`config.mk`:
```
export PLATFORM = ihp-sg13g2
export DESIGN_NAME = delay_var
export DESIGN_NICKNAME = d
export VERILOG_FILES = /design/src/rtl/delay_pkg.sv /design/src/rtl/delay_ram.sv /design/src/rtl/delay_var.sv
export SDC_FILE = /design/constraint.sdc
export NUM_CORES = 1
export LEC_CHECK = 0
export ABC_AREA = 1
export BUFFER_PORTS_ARGS = -buffer_cell sg13g2_buf_4
export CAP_MARGIN = 20
export CORE_ASPECT_RATIO = 1.1
export CORE_MARGIN = 20
export CORE_UTILIZATION = 30
export CTS_BUF_LIST = sg13g2_buf_16
export DETAILED_ROUTE_END_ITERATION = 7
export PLACE_DENSITY = 0.51
export SLEW_MARGIN = 30
export SYNTH_ARGS = -nofsm -noshare
export SYNTH_HDL_FRONTEND = slang
export SYNTH_SLANG_ARGS = --single-unit
```
`constraint.sdc`:
```
create_clock -name clk -period 2 [get_ports clk]
set_clock_uncertainty 0.1 [all_clocks]
set_input_delay 0.4 -clock clk [delete_from_list [all_inputs] [get_ports clk]]
set_output_delay 0.4 -clock clk [all_outputs]
set_load 0.005 [all_outputs]
```
`src/rtl/delay_pkg.sv`:
```
// Shared definitions for the variable delay line: delay clamping, dly width
// derivation and the drop counter width.
package delay_pkg;

  localparam int DROP_CNT_W = 16;

  // Width needed to carry any requested delay 0..max_d.
  function automatic int dly_width(input int max_d);
    return $clog2(max_d + 1);
  endfunction

  // Effective delay: requests outside 1..max_d are pinned to the nearest bound.
  function automatic int clamp_dly(input int d, input int max_d);
    if (d < 1) return 1;
    if (d > max_d) return max_d;
    return d;
  endfunction

endpackage

```
`src/rtl/delay_ram.sv`:
```
// Simple dual-port storage for the delay line: one write port, one registered
// read port with read-before-write behaviour, no reset on the contents.
module delay_ram #(
  parameter int WIDTH = 64,
  parameter int DEPTH = 16,
  parameter int A_W   = 4
) (
  input  logic             clk,
  input  logic             we,
  input  logic [A_W-1:0]   waddr,
  input  logic [WIDTH-1:0] wdata,
  input  logic [A_W-1:0]   raddr,
  output logic [WIDTH-1:0] rdata
);

  logic [WIDTH-1:0] mem [DEPTH];

  // Reading the slot being overwritten returns the old entry, which is what
  // gives the full MAX_D cycle delay when the read and write addresses meet.
  always_ff @(posedge clk) begin
    if (we) mem[waddr] <= wdata;
    rdata <= mem[raddr];
  end

endmodule

```
`src/rtl/delay_var.sv`:
```
// Runtime-programmable delay line for multi-lane data with a valid qualifier.
// Optional build macro DELAY_STATUS_EN adds the drop_cnt status output.
module delay_var
  import delay_pkg::*;
#(
  parameter int BITWIDTH  = 64,
  parameter int CHANNELS  = 1,
  parameter int MAX_D     = 16,
  parameter int DEFAULT_D = 1,
  parameter int D_W       = dly_width(MAX_D)
) (
  input  logic                         clk,
  input  logic                         rst,
  input  logic [CHANNELS*BITWIDTH-1:0] din,
  input  logic                         din_valid,
  input  logic [D_W-1:0]               dly,
  output logic [CHANNELS*BITWIDTH-1:0] dout,
  output logic                         dout_valid,
  output logic                         dly_clamped
`ifdef DELAY_STATUS_EN
  ,
  output logic [DROP_CNT_W-1:0]        drop_cnt
`endif
);

  localparam int W   = CHANNELS * BITWIDTH;
  localparam int A_W = $clog2(MAX_D);

  logic [D_W-1:0]   l_next;
  logic [D_W-1:0]   dly_q;
  logic [D_W-1:0]   dly_prev;
  logic             chg;
  logic [A_W-1:0]   wr_ptr;
  logic [D_W:0]     rd_raw;
  logic [A_W-1:0]   rd_idx;
  logic [A_W-1:0]   tap;
  logic [MAX_D-1:0] vld_hist;
  logic [W-1:0]     rd_data_p1;
  logic             rst_p1;

  // ---- stage 0: delay request, pointer arithmetic ----
  assign l_next = D_W'(clamp_dly(int'(dly), MAX_D));
  assign chg    = (dly_q != dly_prev);
  assign tap    = A_W'(dly_q - 1'b1);

  always_comb begin
    rd_raw = (D_W+1)'(wr_ptr) + (D_W+1)'(MAX_D) - (D_W+1)'(dly_q);
    if (rd_raw >= (D_W+1)'(MAX_D))
      rd_idx = A_W'(rd_raw - (D_W+1)'(MAX_D));
    else
      rd_idx = A_W'(rd_raw);
  end

  delay_ram #(
    .WIDTH (W),
    .DEPTH (MAX_D),
    .A_W   (A_W)
  ) u_ram (
    .clk   (clk),
    .we    (1'b1),
    .waddr (wr_ptr),
    .wdata (din),
    .raddr (rd_idx),
    .rdata (rd_data_p1)
  );

  // ---- stage 1: registered control and valid history ----
  always_ff @(posedge clk) begin
    if (rst) begin
      wr_ptr      <= '0;
      dly_q       <= D_W'(DEFAULT_D);
      dly_prev    <= D_W'(DEFAULT_D);
      dly_clamped <= 1'b0;
      vld_hist    <= '0;
      dout_valid  <= 1'b0;
      rst_p1      <= 1'b1;
    end else begin
      wr_ptr      <= (wr_ptr == A_W'(MAX_D - 1)) ? '0 : wr_ptr + 1'b1;
      dly_q       <= l_next;
      dly_prev    <= dly_q;
      dly_clamped <= (l_next != dly);
      rst_p1      <= 1'b0;
      // A delay change flushes every sample captured under the old delay;
      // the sample arriving in the change cycle itself is kept.
      if (chg) begin
        vld_hist   <= {{(MAX_D-1){1'b0}}, din_valid};
        dout_valid <= 1'b0;
      end else begin
        vld_hist   <= {vld_hist[MAX_D-2:0], din_valid};
        dout_valid <= vld_hist[tap];
      end
    end
  end

  // Data storage carries no reset, so the first output after reset is forced
  // to zero here rather than in the RAM.
  assign dout = rst_p1 ? '0 : rd_data_p1;

`ifdef DELAY_STATUS_EN
  logic [D_W-1:0] drop_n;

  function automatic logic [DROP_CNT_W-1:0] sat_add(
    input logic [DROP_CNT_W-1:0] a,
    input logic [D_W-1:0]        b
  );
    logic [DROP_CNT_W:0] s;
    s = {1'b0, a} + (DROP_CNT_W+1)'(b);
    return s[DROP_CNT_W] ? {DROP_CNT_W{1'b1}} : s[DROP_CNT_W-1:0];
  endfunction

  // Valid samples still in flight under the old delay are the ones discarded.
  always_comb begin
    drop_n = '0;
    for (int i = 0; i < MAX_D; i++)
      if (i < int'(dly_prev)) drop_n = drop_n + D_W'(vld_hist[i]);
  end

  always_ff @(posedge clk) begin
    if (rst)
      drop_cnt <= '0;
    else if (chg)
      drop_cnt <= sat_add(drop_cnt, drop_n);
  end
`endif

endmodule
```
==> results of run 1 <==
[cell type report]
| cell class | count | area (um2) | area share, % |
|---|---|---|---|
| timing repair buffer | 1107 | 11100 | 9.16 |
| clock inverter | 1 | 5.44 | 0.00449 |
| clock buffer | 204 | 9250 | 7.63 |
| sequential | 1121 | 54900 | 45.3 |
| tie | 1121 | 8140 | 6.71 |
| inverter | 82 | 470 | 0.388 |
| multi-input combinational | 4732 | 37400 | 30.8 |
[what timing repair did]
action | CTS | global route
setup buffers | 0 | 1
resized for setup | 8 | 5
setup endpoints to repair | 58 | 23
hold buffers | 14 | 0
hold endpoints to repair | 13 | 0
pin swaps | 1 | 1
[per-layer routing]
metal | part of all wire, % | global-route usage [%]
Metal2 | 54 | 18.0
Metal3 | 44 | 11.9
Metal4 | 1.9 | 0.0643
Metal5 | 0.040 | 0
[critical path: cells and delay by family, from the launching register on]
kind | cells | cell delay [ns]
xor+xnor | 1 | 0.21
buf+inv | 6 | 0.77
flops | 1 | 0.26
simple gates | 6 | 0.38
[registers in the layout, summed over array words and instances (netlist names)]
register and count:
u_ram.mem 1024, u_ram.rdata 64, vld_hist 16, dly_prev 5
dly_q 5, wr_ptr 4, dly_clamped 1, dout_valid 1
rst_p1 1
[cell families after synthesis]
logic type | share of synthesized area, %
and+or+nand+nor | 27.0
other | 0.00707
AOI/OAI and AO/OA | 9.23
DFF | 53.5
xor gates and xnor gates | 0.156
buffers and inverters | 10.1
[per-stage QoR]
stage	total power [mW]	setup TNS [ns]	hold WS (ns)	area, um2	worst slack [ns]
2_1_floorplan	42.8	0	0.157	111000	0.734
3_3_place_gp	45.1	0	0.166	112000	0.0931
3_5_place_dp	45.3	-0.0169	0.168	112000	-0.00874
4_1_cts	67.6	0	0.00989	121000	0.00144
5_1_grt	70.0	0	0.0144	121000	0.00760
6_report	67.2	0	0.125	121000	0.173
[worst max path at each step]
stage / from / end / slack (ns)
final: wr_ptr[0]$_SDFF_PP0_ / u_ram.rdata[6]$_DFF_P_ / 0.17
after global routing: rst_p1$_DFF_P_ / dout[21] / 0.008
after CTS: rst_p1$_DFF_P_ / dout[61] / 0.001
after detailed placement: wr_ptr[0]$_SDFF_PP0_ / u_ram.rdata[6]$_DFF_P_ / -0.009
after global placement: wr_ptr[0]$_SDFF_PP0_ / u_ram.rdata[45]$_DFF_P_ / 0.09
after floorplan: rst / vld_hist[10]$_SDFF_PP0_ / 0.73
[cell usage in the layout (no fill, tap or decap)]
master	n
nor3_1	1
nor2b_2	1
nor2_1	82
a21oi_2	1
nand2_1	3073
nand3_1	389
dlygate4sd3_1	14
nor2_2	1
inv_8	1
o21ai_1	967
xnor2_1	8
buf_2	145
tiehi	1121
and2_1	16
nor4_1	2
buf_1	684
inv_4	1
dfrbpq_1	1118
dfrbpq_2	3
buf_4	182
inv_1	78
nor2b_1	66
inv_2	3
nand2_2	40
buf_8	81
nand2b_1	4
a22oi_1	4
a21oi_1	71
and3_1	3
xor2_1	3
buf_16	205
[where the power goes]
part | total, mW | internal, mW | switching (mW)
clock | 22.2 | 14.8 | 7.39
sequential | 35.5 | 34.1 | 1.41
combinational | 9.43 | 3.93 | 5.50
==> results.yml, run 1 <==
status:
  status: "finished with violations"
  violations: "fanout limit"
worst_setup_path:
  critPathRequiredTime_ns: 2.22
  rrSetupSlack_ns: 0.17
  rr_worst_depth: 13
  critPathMaxStageDelay_ns: 0.26
  crit_chain: "xor2_1 -> buf_8 -> buf_8 -> buf_8 -> buf_2 -> buf_1 -> buf_2 -> nand2_1 -> nand2_1 -> nand2_2 -> nand3_1 -> nand3_1 -> nand2_1"
  reg2reg_from: "wr_ptr[0]$_SDFF_PP0_"
  r2r_end: "u_ram.rdata[6]$_DFF_P_"
  path_class: "reg -> reg"
  critPathCaptureType: "flop"
  critPathSlowestCell: "dfrbpq_2"
  cp_max_fo: 8
  cp.arrival_ns: 2.05
  start_kind: "flop"
clocking:
  clk_pin_slew_ns: 0.03
  cts_made_buffers: 190
  cts-root-buf: "buf_16"
  cts_max_path_buffers: 4
  cts_tree: "done"
  cts_sinks: 1121
  clkLatencyLatePin_ns: 0.44
  htree_levels: 5
die:
  core-area_um2: 339000
  start_util_pct: 30.3
  row_count: 161
  die_width_um: 598
  dieHeight_um: 653
  fp.dieArea_um2: 391000
  n_tap_cell: 0
  io_pins: 138
layout:
  nNetsFinal: 8427
  utilization_pct: 35.8
  area_growth_pct: 18.2
  drive_gt1_share_pct: 7.93
  final_cells: 8368
  fill_cells: 22100
  antennaDiodeCount: 0
yosys:
  yosysWarnings: 1
  netlist_instances: 6481
  synthFlopType: "dfrbpq_1"
  yosysSeqAreaShare_pct: 53.5
  synthTopCellsByCount: "nand2_1, dfrbpq_1, o21ai_1"
  synth_cell_type_count: 28
  synth_area_leaders: "dfrbpq_1, nand2_1, o21ai_1"
  syn-cell-area_um2: 103000
  synth_top_area_share_pct: 53.5
  synth.avg_cell_area_um2: 15.8
  post-synth-top-area-cell: "dfrbpq_1"
  yosysMostFrequentCell: "nand2_1"
  ys_ff_latch: 1121
global_routing:
  first_global_vias: 46400
  grt_overflow_total: 0
  grt_usage_pct: 7.34
  antenna_found_initial: 4
  grt_max_degree: 17
  grt_first_pass_wirelength_um: 338000
detailed_routing:
  vias: 45400
  wire_per_inst_um: 27.1
  antenna_left: 0
  wl_um: 226000
  metal4_length_um: 4250
  wirelength_metal2_um: 123000
  drc: 0
  drtIter0Drc: 1838
  vias_per_cell: 5.43
  dr_wl_metal3_um: 99500
  dr.pass1.iters: 5
place:
  place.gp.congestion: 0.474
  post-dp-hpwl_um: 172000
  io_buffer_count: 137
  placedCellCount: 8148
timing:
  slew_headroom_pct: 85.0
  hold_viol_final: 0
  maxSlewViolCount: 0
  period_share_pct: 91.3
  drv_fanout: 1
  worstMarginPinSlew_ns: 0.377
  rsz0062_at_grt: "false"
  min_period_ns: 1.83
  setup_violations: 0
  fmax_mhz: 547
min_path:
  worstHoldStart: "din[38]"
  hold_depth: 3
  holdPathEnd: "u_ram.mem[15][38]$_DFFE_PP_"
  hold_path.class: "in -> reg"
power:
  power.leakage_nw: 14300
  power.density_nw_per_um2: 554
  irDropWorstVdd_v: 0.0440
flow_run:
  max-cap-violations: 0
Note: power is estimated with default switching activity, not from simulation.
==> inputs of run 2 (changes only) <==
ABC_AREA = unset   (was 1)
==> run 2 against run 1 <==
Against the previous run:
- the flow still finishes with violations (fanout limit)
- non-clock buffer count fell by 389
- first-iteration DRC count down 54%
- cell area decreased by 7.2%
- via count shrank 39%
- synthesized cell count down 51%
- setup slack improved by 0.026 ns
- wire length is 21% lower
- critical path type unchanged
- critical endpoint unchanged
- largest power group unchanged
==> results.yml, run 2 <==
status:
  status: "finished with violations"
  violations: "fanout limit"
detailed_routing:
  wire_per_inst_um: 37.2
  drtIter0Drc: 845
  antenna_left: 0
  vias: 27800
  drc: 0
  metal4_length_um: 1620
  dr_wl_metal3_um: 83600
  wl_um: 180000
  vias_per_cell: 5.76
  wirelength_metal2_um: 94500
  dr.pass1.iters: 4
timing:
  rsz0062_at_grt: "true"
  hold_viol_final: 0
  tns_ns: 0
  maxSlewViolCount: 0
  fmax_mhz: 555
  slew_headroom_pct: 83.5
  drv_fanout: 1
  worst_slack_ns: 0.200
  fin_hold_ws_ns: 0.164
  setup_violations: 0
  worstMarginPinSlew_ns: 0.415
  period_share_pct: 90.0
  min_period_ns: 1.80
clocking:
  cts_made_buffers: 190
  cts_tree: "done"
  cts-root-buf: "buf_16"
  cts_max_path_buffers: 4
  clkLatencyLatePin_ns: 0.45
  clk_pin_slew_ns: 0.02
  htree_levels: 5
  cts_sinks: 1121
yosys:
  synth_top_area_share_pct: 59.3
  yosysWarnings: 1
  post-synth-top-area-cell: "dfrbpq_1"
  synth.avg_cell_area_um2: 29.4
  synth_area_leaders: "dfrbpq_1, mux2_1, mux4_1"
  synthTopCellsByCount: "dfrbpq_1, mux2_1, mux4_1"
  ys_ff_latch: 1121
  synth_cell_type_count: 37
  synthFlopType: "dfrbpq_1"
  yosysMostFrequentCell: "dfrbpq_1"
  netlist_instances: 3149
  yosysSeqAreaShare_pct: 59.3
  syn-cell-area_um2: 92700
layout:
  antennaDiodeCount: 0
  fin_area_um2: 113000
  largest_reg_flops: 1024
  final_cells: 4832
  regMostFlops: "u_ram.mem"
  final_cell_mix: "tiehi, dfrbpq_1, mux2_1"
  final_common_cell: "tiehi"
  fill_cells: 18300
  utilization_pct: 36.8
  reg.largest.list: "u_ram.mem x1024, u_ram.rdata x64, vld_hist x16"
  drive_gt1_share_pct: 12.7
  nNetsFinal: 4891
  area_growth_pct: 21.4
global_routing:
  grt_overflow_total: 0
  antenna_found_initial: 2
  grt_usage_pct: 6.46
  grt_max_degree: 17
  grt_first_pass_wirelength_um: 261000
  first_global_vias: 31600
worst_setup_path:
  critPathSlowestCell: "dfrbpq_2"
  critPathCaptureType: "flop"
  crit_chain: "nor2b_2 -> xnor2_1 -> buf_2 -> buf_2 -> buf_4 -> buf_4 -> mux4_1 -> a22oi_1 -> nand2_2"
  critPathMaxStageDelay_ns: 0.23
  cp_max_fo: 8
  start_kind: "flop"
  critPathRequiredTime_ns: 2.20
  path_buf_inv: 4
  path_class: "reg -> reg"
  cp.arrival_ns: 2.00
  cp_top_family: "buffers and inverters"
die:
  fp.dieArea_um2: 355000
  core-area_um2: 306000
  start_util_pct: 30.3
  io_pins: 138
  row_count: 153
  dieHeight_um: 623
  n_tap_cell: 0
  die_width_um: 570
power:
  irDropWorstVdd_v: 0.00868
  power.density_nw_per_um2: 606
  power.leakage_nw: 12900
  total_power_mw: 68.2
place:
  io_buffer_count: 137
  placedCellCount: 4555
  place.gp.congestion: 0.490
  place_ws_ns: -0.0454
  placed_cell_area_um2: 102000
  post-dp-hpwl_um: 132000
flow_run:
  max-cap-violations: 0
min_path:
  hold_path.class: "reg -> reg"
run 2: cell count changes after synthesis, sizes merged, moves of 4 or more:
cell / delta
a22oi: +125
o21ai: -957
a21oi: -66
nor2b: +6
nor2: -60
mux4: +256
mux2: +1028
nor3: +4
inv: -76
buf: -185
nand2: -3041
nand3: -382
nand2b: +4
run 2: cell families after synthesis:
| logic type | count (synthesis) | synth area share [%] |
|---|---|---|
| simple gates | 214 | 2.21 |
| other cells | 1 | 0.00783 |
| flops | 1121 | 59.3 |
| mux | 1284 | 30.7 |
| buf+inv | 366 | 5.93 |
| compound gates | 149 | 1.73 |
| xor+xnor | 14 | 0.219 |
run 2: worst paths after layout:
check                     startpoint                 endpoint  slack [ns]  cells after the start
max reg2reg      dly_q[0]$_SDFF_PP1_   u_ram.rdata[6]$_DFF_P_        0.20                      9
min reg2reg  vld_hist[13]$_SDFF_PP0_  vld_hist[14]$_SDFF_PP0_        0.16                      1
max              dly_q[0]$_SDFF_PP1_   u_ram.rdata[6]$_DFF_P_        0.20                      9
min          vld_hist[13]$_SDFF_PP0_  vld_hist[14]$_SDFF_PP0_        0.16                      1
run 2: timing repair:
item                                   4_1_cts  5_1_grt
endpoints found under the hold margin      154       69
setup buffers                                2        0
setup endpoints to repair                   25       36
resized for setup                            0       16
gates cloned                                 0        0
hold buffers                                61        9
pin swaps                                    1        3
run 2: report_power, final:
group / internal, mW / switching, mW
sequential: 36.3 / 1.62
combinational: 5.14 / 3.05
clock: 14.8 / 7.22
total: 56.3 / 11.9
run 2: layer usage:
layer	GRT usage, %	vias up	share of wire (%)
Metal3	11.0	131	46
Metal4	0	4	0.90
Metal1	-	14900	-
Metal5	0	-	0.0033
Metal2	15.1	12800	53
run 2: cell type report:
type | count | area [um2] | area share (%)
Sequential cell | 1121 | 54900 | 48.8
Tie cell | 1121 | 8140 | 7.23
Multi-Input combinational cell | 1661 | 32300 | 28.7
Timing Repair Buffer | 718 | 7940 | 7.06
Clock inverter | 1 | 5.44 | 0.00484
Clock buffer | 204 | 9250 | 8.22
Inverter | 6 | 34.5 | 0.0306
run 2: worst register-to-register path, stage by stage, from the launching register on:
cell and delay (ns):
dfrbpq_2 0.23, nor2b_2 0.18, xnor2_1 0.13, buf_2 0.13, buf_2 0.16, buf_4 0.18
buf_4 0.16, mux4_1 0.15, a22oi_1 0.16, nand2_2 0.08
==> inputs of run 3 (changes only) <==
SLEW_MARGIN = 15   (was 30)
clock period = 2.3 ns   (was 2 ns; I/O delays follow)
==> run 3 against run 2 <==
Against the previous run:
- the run still ends with fanout limit unresolved
- flip-flop and latch count unchanged
- global-route usage about the same
- die area unchanged
- cell count down 1.5%
- critical path type unchanged
- largest power group unchanged
- highest routed layer is now Metal4
==> results.yml, run 3 (synthesis gave the netlist of run 2 again) <==
status:
  status: "finished with violations"
  violations: "fanout limit"
die:
  dieHeight_um: 623
  die_width_um: 570
  io_pins: 138
  start_util_pct: 30.3
  row_count: 153
  core-area_um2: 306000
  n_tap_cell: 0
  fp.dieArea_um2: 355000
place:
  post-dp-hpwl_um: 131000
  io_buffer_count: 137
  place.gp.congestion: 0.493
  placedCellCount: 4541
flow_run:
  max-cap-violations: 0
detailed_routing:
  wl_um: 180000
  antenna_left: 0
  wire_per_inst_um: 37.8
  highest_layer: "Metal4"
  vias_per_cell: 5.79
  wirelength_metal2_um: 93100
  dr_wl_metal3_um: 85400
  drc: 0
  dr.pass1.iters: 4
  vias: 27600
  drtIter0Drc: 961
  metal4_length_um: 1320
worst_setup_path:
  cp_max_fo: 8
  critPathCaptureType: "flop"
  start_kind: "flop"
  critPathMaxStageDelay_ns: 0.28
  cp.arrival_ns: 2.22
  cp_top_family: "buffers and inverters"
  critPathSlowestCell: "nand2b_1"
  path_class: "reg -> reg"
  critPathRequiredTime_ns: 2.51
  crit_chain: "xnor2_1 -> mux2_2 -> nor3_1 -> nand2b_1 -> buf_2 -> buf_1 -> a22oi_1 -> nand2_2"
  path_buf_inv: 2
layout:
  fill_cells: 18400
  largest_reg_flops: 1024
  final_cells: 4758
  antennaDiodeCount: 0
  area_growth_pct: 20.0
  drive_gt1_share_pct: 12.4
  reg.largest.list: "u_ram.mem x1024, u_ram.rdata x64, vld_hist x16"
  regMostFlops: "u_ram.mem"
  final_cell_mix: "dfrbpq_1, tiehi, mux2_1"
  utilization_pct: 36.3
  nNetsFinal: 4817
timing:
  hold_viol_final: 0
  tns_ns: 0
  setup_violations: 0
  fmax_mhz: 497
  drv_fanout: 1
  slew_headroom_pct: 76.4
  worstMarginPinSlew_ns: 0.592
  min_period_ns: 2.01
  period_share_pct: 87.5
  maxSlewViolCount: 0
  rsz0062_at_grt: "false"
global_routing:
  grt_usage_pct: 6.50
  antenna_found_initial: 2
  grt_overflow_total: 0
  grt_first_pass_wirelength_um: 262000
  grt_max_degree: 17
  first_global_vias: 31600
clocking:
  htree_levels: 5
  cts_tree: "done"
  cts-root-buf: "buf_16"
  cts_max_path_buffers: 4
  cts_sinks: 1121
  clk_pin_slew_ns: 0.03
  cts_made_buffers: 190
  clkLatencyLatePin_ns: 0.43
  cts_resized: 0
min_path:
  hold_path.class: "in -> reg"
power:
  power.leakage_nw: 13000
  irDropWorstVdd_v: 0.0125
  power.density_nw_per_um2: 532
[run 3: metal layers]
metal / vias to the layer above / global-route usage [%]
Metal5: - / 0
Metal4: 0 / 0.00578
Metal3: 84 / 11.4
Metal2: 12700 / 14.9
Metal1: 14800 / -
[run 3: worst paths after layout]
path,startpoint,endpoint,slack (ns),cells after the start
setup / recovery,wr_ptr[3]$_SDFF_PP0_,u_ram.rdata[31]$_DFF_P_,0.29,8
hold / removal,din[46],u_ram.mem[4][46]$_DFFE_PP_,0.13,2
setup reg to reg,wr_ptr[3]$_SDFF_PP0_,u_ram.rdata[31]$_DFF_P_,0.29,8
hold reg to reg,vld_hist[5]$_SDFF_PP0_,vld_hist[6]$_SDFF_PP0_,0.17,1
[run 3: area by class of cell]
| class | count | area (um2) | share of cell area, % |
|---|---|---|---|
| sequential | 1121 | 54900 | 49.4 |
| multi-input combinational | 1661 | 32300 | 29.0 |
| clock buffer | 204 | 9250 | 8.32 |
| tie | 1121 | 8140 | 7.31 |
| timing repair buffer | 644 | 6650 | 5.98 |
| inverter | 6 | 34.5 | 0.0310 |
| clock inverter | 1 | 5.44 | 0.00489 |
[run 3: what timing repair did]
action | 4_1_cts | 5_1_grt
hold buffers | 12 | 0
setup buffers | 0 | 0
hold endpoints to repair | 14 | 0
[run 3: metrics by stage]
| step | hold slack [ns] | instance area (um2) | setup slack [ns] | total power [mW] |
|---|---|---|---|---|
| 6_report | 0.129 | 111000 | 0.288 | 59.2 |
| 5_1_grt | 0.00534 | 111000 | 0.0302 | 61.2 |
| 4_1_cts | 0.000922 | 111000 | 0.139 | 59.6 |
| 3_5_place_dp | 0.163 | 102000 | 0.225 | 40.3 |
| 3_3_place_gp | 0.160 | 102000 | 0.217 | 40.3 |
| 2_1_floorplan | 0.152 | 101000 | 0.857 | 38.4 |
[run 3: power by group]
group | internal, mW | total [mW] | switching [mW]
Clock | 12.9 | 19.2 | 6.32
Sequential | 31.6 | 33.0 | 1.41
Combinational | 4.39 | 6.98 | 2.59
Total | 48.9 | 59.2 | 10.3
